### config.mk
export PLATFORM = ihp-sg13g2
export DESIGN_NAME = spi_rx_deser
export DESIGN_NICKNAME = d
export VERILOG_FILES = /design/src/rtl/spi_pkg.sv /design/src/rtl/spi_rx_fifo.sv /design/src/rtl/spi_rx_deser.sv
export SDC_FILE = /design/constraint.sdc
export NUM_CORES = 1
export LEC_CHECK = 0
export BUFFER_PORTS_ARGS = -buffer_cell sg13g2_buf_4
export CAP_MARGIN = 10
export CORE_AREA = 18 18 151 154
export DETAILED_ROUTE_END_ITERATION = 10
export DIE_AREA = 0 0 169 172
export HOLD_SLACK_MARGIN = 0.02
export MAX_ROUTING_LAYER = Metal4
export PLACE_DENSITY = 0.44
export SYNTH_ARGS = -nofsm -noshare
export SYNTH_HDL_FRONTEND = slang
export SYNTH_HIERARCHICAL = 1
export SYNTH_SLANG_ARGS = --single-unit
### constraint.sdc
create_clock -name clk -period 4.4 [get_ports clk]
set_input_delay 0.44 -clock clk [delete_from_list [all_inputs] [get_ports clk]]
set_output_delay 0.44 -clock clk [all_outputs]
set_load 0.005 [all_outputs]
### src/rtl/spi_pkg.sv
// Shared types and defaults for the SPI receive path.
package spi_pkg;

  typedef enum logic {
    IDLE   = 1'b0,
    ACTIVE = 1'b1
  } state_e;

  localparam int   DATA_W_DEF      = 8;
  localparam int   SYNC_STAGES_DEF = 2;
  localparam int   FIFO_DEPTH_DEF  = 4;
  localparam logic SSEL_IDLE       = 1'b1;

endpackage

### src/rtl/spi_rx_fifo.sv
// First-word fall-through word buffer; a push into a full
// buffer is taken only when a pop frees a slot the same cycle.
module spi_rx_fifo #(
  parameter int W     = 9,
  parameter int DEPTH = 4
) (
  input  logic         clk,
  input  logic         rst_n,
  input  logic         push,
  input  logic [W-1:0] wdata,
  input  logic         pop,
  output logic [W-1:0] rdata,
  output logic         full,
  output logic         empty
);

  localparam int AW = $clog2(DEPTH);

  logic [AW:0]  wr_q, wr_d;
  logic [AW:0]  rd_q, rd_d;
  logic [W-1:0] mem_q [DEPTH];
  logic [W-1:0] mem_d [DEPTH];
  logic         wr_en;
  logic         rd_en;

  assign empty = (wr_q == rd_q);
  assign full  = (wr_q[AW] != rd_q[AW]) &&
                 (wr_q[AW-1:0] == rd_q[AW-1:0]);
  assign rd_en = pop & ~empty;
  assign wr_en = push & (~full | rd_en);
  assign rdata = mem_q[rd_q[AW-1:0]];

  always_comb begin
    mem_d = mem_q;
    if (wr_en) mem_d[wr_q[AW-1:0]] = wdata;
    wr_d = wr_q + {{AW{1'b0}}, wr_en};
    rd_d = rd_q + {{AW{1'b0}}, rd_en};
  end

  always_ff @(posedge clk or negedge rst_n) begin
    if (!rst_n) begin
      wr_q <= '0;
      rd_q <= '0;
      for (int i = 0; i < DEPTH; i++) mem_q[i] <= '0;
    end else begin
      wr_q  <= wr_d;
      rd_q  <= rd_d;
      mem_q <= mem_d;
    end
  end

endmodule

### src/rtl/spi_rx_deser.sv
// SPI mode-0 slave receiver: pin sync, MSB-first deserialiser,
// word FIFO with first-of-frame flag and sticky overrun.
module spi_rx_deser
  import spi_pkg::*;
#(
  parameter int DATA_W      = DATA_W_DEF,
  parameter int SYNC_STAGES = SYNC_STAGES_DEF,
  parameter int FIFO_DEPTH  = FIFO_DEPTH_DEF
) (
  input  logic              clk,
  input  logic              rst_n,
  input  logic              SSEL,
  input  logic              SCK,
  input  logic              MOSI,
  output logic [DATA_W-1:0] rx_data,
  output logic              rx_first,
  output logic              rx_valid,
  input  logic              rx_ready,
  output logic              frame_active,
  output logic              frame_abort,
  output logic              overrun,
  input  logic              clear_overrun
);

  localparam int CW = $clog2(DATA_W);

  logic [SYNC_STAGES:0]   ssel_q, ssel_d;
  logic [SYNC_STAGES:0]   sck_q, sck_d;
  logic [SYNC_STAGES-1:0] mosi_q, mosi_d;

  state_e            state_q, state_d;
  logic [CW-1:0]     bitcnt_q, bitcnt_d;
  logic [DATA_W-2:0] shift_q, shift_d;
  logic              first_q, first_d;
  logic              abort_q, abort_d;
  logic              ovr_q, ovr_d;

  logic              ssel_s, ssel_h, sck_s, sck_h, mosi_s;
  logic              ssel_rise, ssel_fall, sck_rise;
  logic [DATA_W-1:0] shifted;
  logic              push, pop, full, empty;
  logic [DATA_W:0]   rdata;

  assign ssel_d = {ssel_q[SYNC_STAGES-1:0], SSEL};
  assign sck_d  = {sck_q[SYNC_STAGES-1:0], SCK};
  assign mosi_d = {mosi_q[SYNC_STAGES-2:0], MOSI};

  // MOSI tap matches the synced SCK tap so the bit lines up with its edge
  assign ssel_s = ssel_q[SYNC_STAGES-1];
  assign ssel_h = ssel_q[SYNC_STAGES];
  assign sck_s  = sck_q[SYNC_STAGES-1];
  assign sck_h  = sck_q[SYNC_STAGES];
  assign mosi_s = mosi_q[SYNC_STAGES-1];

  assign ssel_rise = ssel_s & ~ssel_h;
  assign ssel_fall = ~ssel_s & ssel_h;
  assign sck_rise  = sck_s & ~sck_h;
  assign shifted   = {shift_q, mosi_s};

  always_comb begin
    state_d  = state_q;
    bitcnt_d = bitcnt_q;
    shift_d  = shift_q;
    first_d  = first_q;
    abort_d  = 1'b0;
    push     = 1'b0;
    unique case (state_q)
      IDLE: begin
        if (ssel_fall) begin
          state_d  = ACTIVE;
          bitcnt_d = '0;
          shift_d  = '0;
          first_d  = 1'b1;
        end
      end
      ACTIVE: begin
        if (ssel_rise) begin
          state_d  = IDLE;
          abort_d  = (bitcnt_q != '0);
          bitcnt_d = '0;
          shift_d  = '0;
        end else if (sck_rise) begin
          shift_d = shifted[DATA_W-2:0];
          if (bitcnt_q == CW'(DATA_W - 1)) begin
            push     = 1'b1;
            bitcnt_d = '0;
            first_d  = 1'b0;
          end else begin
            bitcnt_d = bitcnt_q + CW'(1);
          end
        end
      end
      default: state_d = IDLE;
    endcase
  end

  assign pop   = rx_valid & rx_ready;
  assign ovr_d = (push & full & ~pop) | (ovr_q & ~clear_overrun);

  always_ff @(posedge clk or negedge rst_n) begin
    if (!rst_n) begin
      ssel_q   <= {(SYNC_STAGES+1){SSEL_IDLE}};
      sck_q    <= '0;
      mosi_q   <= '0;
      state_q  <= IDLE;
      bitcnt_q <= '0;
      shift_q  <= '0;
      first_q  <= 1'b0;
      abort_q  <= 1'b0;
      ovr_q    <= 1'b0;
    end else begin
      ssel_q   <= ssel_d;
      sck_q    <= sck_d;
      mosi_q   <= mosi_d;
      state_q  <= state_d;
      bitcnt_q <= bitcnt_d;
      shift_q  <= shift_d;
      first_q  <= first_d;
      abort_q  <= abort_d;
      ovr_q    <= ovr_d;
    end
  end

  spi_rx_fifo #(
    .W     (DATA_W + 1),
    .DEPTH (FIFO_DEPTH)
  ) u_fifo (
    .clk   (clk),
    .rst_n (rst_n),
    .push  (push),
    .wdata ({first_q, shifted}),
    .pop   (pop),
    .rdata (rdata),
    .full  (full),
    .empty (empty)
  );

  assign rx_valid     = ~empty;
  assign rx_data      = rdata[DATA_W-1:0];
  assign rx_first     = rdata[DATA_W];
  assign frame_active = (state_q == ACTIVE);
  assign frame_abort  = abort_q;
  assign overrun      = ovr_q;

endmodule
======== Word-level counts from Yosys, hierarchy flattened ========
Cells that the tools add are included.
W data, S select, Z words.
word-level totals
  output and inout bits ................... 13
  flip-flop bits (word level) ............. 64
  input bits .............................. 7
  word-level logic and storage cells ...... 85
operators by class
  reductions and logical operators ........ 5
  eq/ne operators ......................... 9
  $lt $le $gt $ge ......................... 3
  multiplexer cells ....................... 29
  add/subtract/negate cells ............... 3
  bitwise operators ....................... 21
operator list
  kind                   number
  $bwmux W36             1
  $mux W9                3
  $mux W7                3
  $bmux W9 S2            1
  $demux W9 S2           1
  $pmux W7 S2            1
  $mux W1                12
  $mux W3                4
  $and A1 B1 Y1          9
  $not A1 Y1             8
  $add A3 B1 Y3          2
  $ge A3 B3 Y1 const B   2
  $not A2 Y3             2
  $pmux W3 S2            1
  $ne A2 B1 Y1 const B   2
  $ne A2 B2 Y1 const B   2
  $pmux W1 S2            2
  $reduce_and A4 Y1      1
  $add A3 B1 Y3 const B  1
  $eq A3 B3 Y1           1
  $eq A3 B3 Y1 const B   1
  $lt A3 B1 Y1 const B   1
  $ne A3 B1 Y1 const B   1
  $reduce_bool A3 Y1     1
  other kinds (5)        7

======== Longest topological paths before layout ========
Gate-level depths: netlist (run 1).
  depth after elaboration ................. 8
  depth in mapped cells ................... 9
  depth with buffers taken out ............ 8

======== Cells and area by module ========
Netlist (run 1), hierarchy kept.
modules (own cells, without submodules)
  module        seq. area each (µm²)  cells each  area each (µm²)  times used
  spi_rx_fifo   2057.5                122         3440.1           1
  spi_rx_deser  1077.8                90          1714.6           1

======== Worst setup path before layout (run 1) ========
No wires, ideal clock.
  kind .................................... flip-flop to flip-flop
  from .................................... register u_fifo.wr_q[0]
  to ...................................... register u_fifo/mem_q[10] (netlist bit)
  setup time .............................. 0.122 ns
  required time ........................... 4.278 ns
  cell stages (with the launch flop) ...... 10
  buffers on the path ..................... 1
  arrival time ............................ 1.258 ns
  path slack .............................. 3.020 ns
  clock period less this slack ............ 1.380 ns
  cells stage by stage .................... dfrbpq_1 > xnor2_1 > nand2_1 > nor2_1 > nor2b_1 > inv_1 > nand4_1 > nand4_1 > buf_4 > mux2_1
between the ends
  cells in the longest elaborated chain, start to end .. 6
  elaborated cells on any way between the ends .. 16
  those cells by class .................... order compare (2); eq/ne (2); mux (3); bitwise (7); reduce/logical (2)
RTL lines
  what                      line                 text
  start: declaration        spi_rx_fifo.sv:19    logic [AW:0] wr_q, wr_d;
  start signal: assignment  spi_rx_fifo.sv:46    wr_q <= wr_d;
  $eq A3 B3 Y1              spi_rx_fifo.sv:26    assign empty = (wr_q == rd_q);
  named net empty           spi_rx_deser.sv:41   logic push, pop, full, empty;
  $not A1 Y1                spi_rx_deser.sv:138  assign rx_valid = ~empty;
  $and A1 B1 Y1             spi_rx_deser.sv:97   assign pop = rx_valid & rx_ready;
  named net pop             spi_rx_deser.sv:41
  $and A1 B1 Y1             spi_rx_fifo.sv:29    assign rd_en = pop & ~empty;
  $or A1 B1 Y1              spi_rx_fifo.sv:30    assign wr_en = push & (~full | rd_en);
  $and A1 B1 Y1             spi_rx_fifo.sv:30
  end signal: assignment    spi_rx_fifo.sv:48    mem_q <= mem_d;
  end: declaration          spi_rx_fifo.sv:21    logic [W-1:0] mem_q [DEPTH];
The timed path passes the listed nets, and every way through them passes these cells.
A chain may end at the register's enable or synchronous reset.

======== Worst setup path in the final report (run 1) ========
  from .................................... register u_fifo.rd_q[1]
  to ...................................... register u_fifo/mem_q[19] (netlist bit)
between the ends
  cells in the longest elaborated chain, start to end .. 6
  elaborated cells on any way between the ends .. 9
  those cells by class .................... eq/ne (2); bitwise (6); reduce/logical (1)
RTL lines
  what                      line                 text
  start: declaration        spi_rx_fifo.sv:20    logic [AW:0] rd_q, rd_d;
  start signal: assignment  spi_rx_fifo.sv:47    rd_q <= rd_d;
  $eq A3 B3 Y1              spi_rx_fifo.sv:26
  named net empty           spi_rx_deser.sv:41
  $not A1 Y1                spi_rx_deser.sv:138
  $and A1 B1 Y1             spi_rx_deser.sv:97
  named net pop             spi_rx_deser.sv:41
  $and A1 B1 Y1             spi_rx_fifo.sv:29
  $or A1 B1 Y1              spi_rx_fifo.sv:30
  $and A1 B1 Y1             spi_rx_fifo.sv:30
The timed path passes the listed nets, and every way through them passes these cells.

==> results of run 1 <==
==> report_power, final <==
group          switching (mW)  internal, mW
Clock                   0.159         0.273
Sequential             0.0142         0.802
Combinational          0.0225        0.0150
Total                   0.196          1.09
==> per-stage QoR <==
step	worst slack (ps)	power (mW)	area, sq um	hold slack [ps]	util, %
after floorplan	3020	0.839	5150	184	-
after global placement	2570	0.862	5460	186	31.1
after detailed placement	2480	0.862	5460	184	31.1
after CTS	2470	1.30	5850	183	33.4
after global routing	2320	1.34	5850	161	33.4
final	2530	1.29	5850	193	33.4
==> critical path, stage by stage (launching register included) <==
cell and delay, ps:
dfrbpq_1 270, xnor2_1 140, nand2_1 160, nor2_1 100, nor2b_1 90, inv_1 50
nand4_1 260, nand4_1 170, buf_1 300, mux2_1 230
==> registers in the layout, indices dropped and copies added, names as in the netlist <==
| signal | count |
|---|---|
| bitcnt_q | 3 |
| sck_q | 3 |
| u_fifo/mem_q | 36 |
| first_q | 1 |
| u_fifo/wr_q | 3 |
| shift_q | 7 |
| mosi_q | 2 |
| overrun | 1 |
| ssel_q | 3 |
| u_fifo/rd_q | 3 |
| frame_active | 1 |
| frame_abort | 1 |
==> layout make-up <==
class                      instances  share of cell area, %
clock buffer                      17                   6.70
inverter                          16                   1.49
multi-input combinational        121                   30.9
sequential                        64                   53.6
timing repair buffer              40                   7.32
==> Yosys cell counts, types with 2 or more instances <==
cell,number,area (sq um)
a21oi_1,12,109
a221oi_1,8,116
and2_1,2,18.1
and4_1,2,29.0
buf_1,4,29.0
buf_2,3,27.2
buf_4,3,43.5
dfrbpq_1,64,3140
inv_1,16,87.1
mux2_1,37,671
mux4_1,9,343
nand2_1,4,29.0
nand2b_1,3,27.2
nand3_1,2,18.1
nand4_1,4,43.5
nor2_1,3,21.8
nor2b_1,6,54.4
nor3_1,3,27.2
o21ai_1,13,118
xnor2_1,6,87.1
xor2_1,2,29.0
==> routing by layer <==
layer	GRT usage, %	vias to the layer above	share of wire, %
Metal1	-	916	-
Metal2	10.3	791	53
Metal3	7.12	6	47
Metal4	0	0	0.18
Metal5	-	-	0
==> worst max path at each step <==
stage,from,to,slack [ps],depth (start not counted)
final,u_fifo/rd_q[1]$_DFF_PN0_,u_fifo/mem_q[19]$_DFFE_PN0P_,2530,9
after global routing,u_fifo/rd_q[1]$_DFF_PN0_,u_fifo/mem_q[19]$_DFFE_PN0P_,2320,9
after CTS,u_fifo/rd_q[1]$_DFF_PN0_,u_fifo/mem_q[20]$_DFFE_PN0P_,2470,9
after detailed placement,u_fifo/rd_q[1]$_DFF_PN0_,u_fifo/mem_q[19]$_DFFE_PN0P_,2480,9
after global placement,u_fifo/rd_q[0]$_DFF_PN0_,u_fifo/mem_q[20]$_DFFE_PN0P_,2570,9
after floorplan,u_fifo/wr_q[0]$_DFF_PN0_,u_fifo/mem_q[10]$_DFFE_PN0P_,3020,9
==> logic make-up (layout without fill, tap and decap cells) <==
family / Yosys count / in the layout
buf+inv: 27 / 73
xor+xnor: 8 / 8
compound gates: 34 / 34
flops: 64 / 64
mux: 46 / 46
simple gates: 33 / 33
==> impl_metrics.json, run 1 <==
{
  "avgSynthCellArea_sq_um": 24.3,
  "relSlewSlack_pct": 82.3,
  "fmax_mhz": 534,
  "vias": 1713,
  "nets": 267,
  "status": "finished, violations left",
  "min_from": "sck_q[0]$_DFF_PN0_",
  "drc": 0,
  "final.fill_count": 1093,
  "cts_made_buffers": 17,
  "fin_setup_tns_ps": 0,
  "regArea_sq_um": 3140,
  "cts-root-buf": "buf_4",
  "setup_viol": 0,
  "violations": "max-fanout violations",
  "wl_metal2_mm": 4.29,
  "taps": 0,
  "synth_cells": 212,
  "dr.pass1.iters": 4,
  "cts_setup_buffers": 0,
  "ys_types": 27,
  "start_kind": "register",
  "grt.total_usage_pct": 5.95,
  "wl_mm": 8.16,
  "dieArea_sq_um": 29100,
  "drive_above_1_share_pct": 14.7,
  "synth_comb_area_leader": "multiplexers",
  "cts_resized": 0,
  "cts_tree": "done",
  "worstPathArrival_ps": 2080,
  "fin_crit_ps": 1870,
  "grt_setup_unrepaired": "false",
  "coreArea_sq_um": 17500,
  "reg2reg_setup_slack_ps": 2530,
  "mostFrequentLayoutCells": "dfrbpq_1 (64), mux2_1 (37), buf_1 (21)",
  "synth_mux_area_share_pct": 19.7,
  "maxCapViolCount": 0,
  "diodes": 0,
  "worstMarginPinSlew_ps": 443,
  "ys_seq_area_share_pct": 60.8,
  "io_pins": 20,
  "routedWlPerCell_um": 31.6,
  "synthToLayoutAreaGrowth_pct": 13.5,
  "rows": 35,
  "synthSimpleGateAreaFrac_pct": 6.27,
  "leakage_nw": 765,
  "synth_nets": 219,
  "antenna_found_initial": 0,
  "grt-ovfl-total": 0,
  "synth_xor_area_share_pct": 2.25,
  "wl_metal3_mm": 3.85,
  "layout_commonest_cell": "dfrbpq_1",
  "critPathRequiredTime_ps": 4610,
  "cts.sinks": 64,
  "clock_latency_ps": 330,
  "clk_path_buf_depth": 2,
  "initial_utilization_pct": 29.4,
  "final_hold_viol_count": 0,
  "grt_pass1_vias": 1931,
  "syn_area_sq_um": 5150,
  "dp_hpwl_mm": 5.77,
  "io_buffers": 19,
  "cts_hold_buffers": 0,
  "drtIter0Drc": 60,
  "fp.dieH_um": 172,
  "route.metal4.wl_um": 15,
  "routed_via_density": 6.64,
  "drv_slew": 0,
  "gp_congestion": 0.562,
  "ir_worst_vdd_mv": 1.36,
  "p_per_area_nw_per_um2": 220,
  "critical_path_class": "reg2reg",
  "die_w_um": 169,
  "period_share_pct": 42.6,
  "synth_seq_cells": 64,
  "hold_end": "sck_q[1]$_DFF_PN0_",
  "cp_max_fo": 8,
  "clk_pin_slew_ps": 30,
  "crit-reg2reg-launch": "u_fifo/rd_q[1]$_DFF_PN0_",
  "r2r-end": "u_fifo/mem_q[19]$_DFFE_PN0P_",
  "layout.cells.non_filler": 258,
  "placed_cells": 241,
  "drtAntennaViolNets": 0,
  "synth_flop_cell": "dfrbpq_1",
  "multi_input_area_sq_um": 1810,
  "yosysWarnings": 4,
  "synth_compound_area_share_pct": 6.90,
  "cts_max_level": 4,
  "grt_pass1_wl_mm": 13.2,
  "hp-class": "reg2reg",
  "fin_skew_ps": 2.85,
  "grt_max_degree": 17,
  "drv_fanout": 1,
  "endpoint_kind": "register",
  "r2r_cells": 9,
  "holdPathStages": 0
}
Note: power is estimated with default switching activity, not from simulation.
==> inputs of run 2 (changes only) <==
--- a/config.mk
+++ b/config.mk
@@ -12,7 +12,7 @@
 export DIE_AREA = 0 0 169 172
 export HOLD_SLACK_MARGIN = 0.02
 export MAX_ROUTING_LAYER = Metal4
-export PLACE_DENSITY = 0.44
+export PLACE_DENSITY = 0.45
 export SYNTH_ARGS = -nofsm -noshare
 export SYNTH_HDL_FRONTEND = slang
 export SYNTH_HIERARCHICAL = 1
==> constraint.sdc (replaced) <==
create_clock -name clk -period 1.7 [get_ports clk]
set_input_delay 0.17 -clock clk [delete_from_list [all_inputs] [get_ports clk]]
set_output_delay 0.17 -clock clk [all_outputs]
set_load 0.005 [all_outputs]
==> impl_metrics.json, run 2 (same netlist as run 1, synthesis figures left out) <==
{
  "place_area_sq_um": 5510,
  "fin_crit_ps": 1560,
  "gp_congestion": 0.557,
  "fin_setup_tns_ps": 0,
  "cts.sinks": 64,
  "cpMaxStageDelayCell": "dfrbpq_1",
  "utilization_pct": 34.2,
  "final.fill_count": 1096,
  "drtAntennaViolNets": 0,
  "routedWlPerCell_um": 29.3,
  "grt.total_usage_pct": 5.85,
  "drive_above_1_share_pct": 16.0,
  "critical_path_class": "reg2reg",
  "largest_reg_flops": 36,
  "io_buffers": 19,
  "clk_path_buf_depth": 2,
  "routed_via_density": 6.56,
  "final_hold_viol_count": 0,
  "vias": 1764,
  "hp-class": "in2reg",
  "grt_setup_unrepaired": "false",
  "taps": 0,
  "clk_pin_slew_ps": 30,
  "setup_viol": 0,
  "cts-root-buf": "buf_4",
  "initial_utilization_pct": 29.4,
  "io_pins": 20,
  "coreArea_sq_um": 17500,
  "endpoint_kind": "register",
  "reg2reg_setup_slack_ps": 140,
  "status": "finished, violations left",
  "fin_skew_ps": 6.73,
  "dr.pass1.iters": 4,
  "rows": 35,
  "path_cells": "xnor2_1, nand2_1, nor2_1, nor2b_1, inv_1, nand4_1, buf_4, and4_1, buf_2, mux2_1",
  "wl_mm": 7.88,
  "mostFrequentLayoutCells": "dfrbpq_1 (64), mux2_1 (37), buf_4 (23)",
  "max_flop_register": "u_fifo/mem_q",
  "drtIter0Drc": 110,
  "slowest_delay_ps": 250,
  "critical_path.top_delay_family": "simple AND/OR/NAND/NOR gates",
  "maxCapViolCount": 0,
  "nets": 278,
  "reg_top3": "u_fifo/mem_q: 36 flops, shift_q: 7 flops",
  "wl_metal3_mm": 3.61,
  "ir_worst_vdd_mv": 4.24,
  "worstPathArrival_ps": 1770,
  "fp.dieH_um": 172,
  "grt_pass1_vias": 1975,
  "drv_fanout": 1,
  "clock_latency_ps": 330,
  "dieArea_sq_um": 29100,
  "diodes": 0,
  "path_buf_inv": 3,
  "cts_max_level": 4,
  "grt-ovfl-total": 0,
  "dp_hpwl_mm": 5.69,
  "highest_layer": "Metal4",
  "drv_slew": 0,
  "cts_tree": "done",
  "worstMarginPinSlew_ps": 284,
  "drc": 0,
  "synthToLayoutAreaGrowth_pct": 16.4,
  "cp_max_fo": 8,
  "relSlewSlack_pct": 88.7,
  "leakage_nw": 758,
  "layout_commonest_cell": "dfrbpq_1",
  "wl_metal2_mm": 4.22,
  "critPathRequiredTime_ps": 1910,
  "route.metal4.wl_um": 56,
  "p_per_area_nw_per_um2": 554,
  "die_w_um": 169,
  "grt_max_degree": 17,
  "violations": "max-fanout violations",
  "antenna_found_initial": 0,
  "cts_made_buffers": 17,
  "fin_area_sq_um": 6000,
  "place_ws_ps": 73.0,
  "period_share_pct": 91.6,
  "start_kind": "register",
  "fin_ws_ps": 144,
  "fmax_mhz": 642,
  "grt_pass1_wl_mm": 13.0
}
## run 2: changes by cell type in the layout (fill, tap and decap cells not counted), sizes merged
cell	delta
buf	+6
dlygate4sd3	+5
## run 2: area by class of cell
| type | count | area (sq um) | area share (%) |
|---|---|---|---|
| Timing Repair Buffer | 51 | 579 | 9.64 |
| Clock buffer | 17 | 392 | 6.53 |
| Multi-Input combinational cell | 121 | 1810 | 30.1 |
| Inverter | 16 | 87.1 | 1.45 |
| Sequential cell | 64 | 3140 | 52.2 |
## run 2: through the flow
stage,hold slack [ps],cells,total power [mW]
6_report,141,269,3.33
5_1_grt,141,269,3.45
4_1_cts,127,268,3.36
3_5_place_dp,184,246,2.23
3_3_place_gp,186,246,2.23
2_1_floorplan,184,212,2.17
## run 2: worst reg2reg max path, stage delays in order, from the launching register on
cell	delay, ps
dfrbpq_1	250
xnor2_1	120
nand2_1	60
nor2_1	50
nor2b_1	130
inv_1	60
nand4_1	60
buf_4	120
and4_1	220
buf_2	190
mux2_1	190
## run 2: worst paths after layout
kind                                          start                          end  cells past startpoint
min in group asynchronous                     rst_n          mosi_q[0]$_DFF_PN0_                      2
min                                        rx_ready     u_fifo/rd_q[0]$_DFF_PN0_                      4
max reg2reg                u_fifo/wr_q[0]$_DFF_PN0_  u_fifo/mem_q[4]$_DFFE_PN0P_                     10
max                        u_fifo/wr_q[0]$_DFF_PN0_  u_fifo/mem_q[4]$_DFFE_PN0P_                     10
max in group asynchronous                     rst_n  u_fifo/mem_q[4]$_DFFE_PN0P_                      4
min reg2reg                      sck_q[0]$_DFF_PN0_           sck_q[1]$_DFF_PN0_                      0
## run 2: repair_timing
action                                  in CTS  in global routing
endpoints found under the setup margin       0                 35
hold endpoints to repair                     6                  0
setup buffers                                0                  1
gates resized for setup                      0                  1
hold buffers                                 5                  0
## run 2: power by group
part / switching [mW] / internal [mW]
registers: 0.0358 / 2.08
logic: 0.0597 / 0.0456
clock network: 0.401 / 0.708
total: 0.496 / 2.83
## run 2: routing by layer
layer	global-route usage [%]	vias up
Metal1	-	943
Metal2	10.1	804
Metal3	7.03	17
Metal4	0	0
Metal5	-	-
==> inputs of run 3 (changes only) <==
--- a/config.mk
+++ b/config.mk
@@ -13,6 +13,7 @@
 export HOLD_SLACK_MARGIN = 0.02
 export MAX_ROUTING_LAYER = Metal4
 export PLACE_DENSITY = 0.45
+export REMOVE_ABC_BUFFERS = 1
 export SYNTH_ARGS = -nofsm -noshare
 export SYNTH_HDL_FRONTEND = slang
 export SYNTH_HIERARCHICAL = 1
==> impl_metrics.json, run 3 (same netlist as run 1, synthesis figures left out) <==
{
  "status": "finished, violations left",
  "violations": "max-fanout violations",
  "routed_via_density": 6.49,
  "reg_top3": "u_fifo/mem_q: 36 flops, shift_q: 7 flops",
  "grt-ovfl-total": 0,
  "grt.total_usage_pct": 6.02,
  "wl_mm": 8.24,
  "placed_cells": 247,
  "reg2reg_setup_slack_ps": 190,
  "cp_max_fo": 7,
  "max_flop_register": "u_fifo/mem_q",
  "drtIter0Drc": 70,
  "r2r_cells": 10,
  "drv_slew": 0,
  "routedWlPerCell_um": 30.4,
  "hold_end": "u_fifo/rd_q[0]$_DFF_PN0_",
  "layout.cells.non_filler": 271,
  "io_pins": 20,
  "setup_viol": 0,
  "clk_path_buf_depth": 2,
  "cts.sinks": 64,
  "leakage_nw": 756,
  "antenna_found_initial": 0,
  "period_share_pct": 89.5,
  "holdPathStages": 4,
  "maxCapViolCount": 0,
  "utilization_pct": 34.3,
  "cts_made_buffers": 17,
  "largest_reg_flops": 36,
  "drc": 0,
  "r2r-end": "u_fifo/mem_q[1]$_DFFE_PN0P_",
  "critical_path_class": "reg2out",
  "rows": 35,
  "drtAntennaViolNets": 0,
  "p_per_area_nw_per_um2": 555,
  "dieArea_sq_um": 29100,
  "final.fill_count": 1096,
  "taps": 0,
  "clock_latency_ps": 330,
  "start_kind": "register",
  "grt_max_degree": 17,
  "fmax_mhz": 657,
  "worstMarginPinSlew_ps": 281,
  "synthToLayoutAreaGrowth_pct": 16.7,
  "vias": 1758,
  "hp-class": "in2reg",
  "cts_tree": "done",
  "layout_commonest_cell": "dfrbpq_1",
  "clk_pin_slew_ps": 30,
  "grt_setup_unrepaired": "false",
  "ir_worst_vdd_mv": 5.35,
  "nets": 280,
  "hold_ws_ps": 142,
  "io_buffers": 19,
  "grt_pass1_wl_mm": 13.4,
  "final_hold_viol_count": 0,
  "grt_pass1_vias": 1977,
  "fin_skew_ps": 4.05,
  "die_w_um": 169,
  "cts-root-buf": "buf_4",
  "fin_crit_ps": 1520,
  "drive_above_1_share_pct": 15.9,
  "coreArea_sq_um": 17500,
  "fin_setup_tns_ps": 0,
  "min_from": "rx_ready",
  "drv_fanout": 1,
  "crit-reg2reg-launch": "u_fifo/wr_q[0]$_DFF_PN0_",
  "cts_max_level": 4,
  "diodes": 0,
  "dr.pass1.iters": 4,
  "dp_hpwl_mm": 5.75,
  "initial_utilization_pct": 29.4,
  "relSlewSlack_pct": 88.8,
  "mostFrequentLayoutCells": "dfrbpq_1 (64), mux2_1 (37), buf_1 (24)",
  "fp.dieH_um": 172,
  "worstPathArrival_ps": 1350,
  "critPathRequiredTime_ps": 1530,
  "gp_congestion": 0.565,
  "endpoint_kind": "output port"
}
## run 3: timing repair
item / in CTS / in global routing
setup buffers: 0 / 2
setup endpoints to repair: 4 / 34
endpoints found under the hold margin: 3 / 4
gates resized for setup: 1 / 0
hold buffers: 3 / 2
## run 3: metrics by stage
stage	power [mW]	cell area (sq um)	setup WS (ps)
after floorplan	2.17	5030	-101
after CTS	3.37	5960	99.1
after global routing	3.46	6020	39.9
after global placement	2.23	5520	171
after detailed placement	2.23	5520	119
final	3.34	6020	178
## run 3: final cells by class
class,instances,area [sq um],area share (%)
inverter,16,87.1,1.45
multi-input combinational,121,1810,30.1
clock buffer,17,392,6.51
sequential,64,3140,52.1
timing repair buffer,53,593,9.86
## run 3: per-layer routing
layer | wire, um | track usage [%] | up-vias
Metal1 | - | - | 943
Metal2 | 4340 | 10.7 | 806
Metal3 | 3850 | 7.00 | 9
Metal4 | 57 | 0 | 0
Metal5 | 0 | - | -
## run 3: how the worst max path moves through the flow
stage | startpoint | endpoint | slack, ps | cells past startpoint
2_1_floorplan | u_fifo/rd_q[0]$_DFF_PN0_ | u_fifo/mem_q[10]$_DFFE_PN0P_ | -100 | 8
3_3_place_gp | u_fifo/rd_q[1]$_DFF_PN0_ | u_fifo/mem_q[1]$_DFFE_PN0P_ | 170 | 9
3_5_place_dp | u_fifo/wr_q[0]$_DFF_PN0_ | u_fifo/mem_q[12]$_DFFE_PN0P_ | 120 | 9
4_1_cts | u_fifo/rd_q[1]$_DFF_PN0_ | u_fifo/mem_q[11]$_DFFE_PN0P_ | 100 | 9
5_1_grt | u_fifo/wr_q[0]$_DFF_PN0_ | u_fifo/mem_q[0]$_DFFE_PN0P_ | 40 | 10
6_report | u_fifo/rd_q[0]$_DFF_PN0_ | rx_data[6] | 180 | 4
## run 3: critical path, cell delays in order (launching register included)
cell	delay (ps)
dfrbpq_1	190
buf_1	190
buf_2	260
mux4_1	300
buf_4	90
## run 3: where the power goes
group          switching, mW  internal, mW
sequential            0.0365          2.08
combinational         0.0606        0.0452
clock                  0.410         0.707
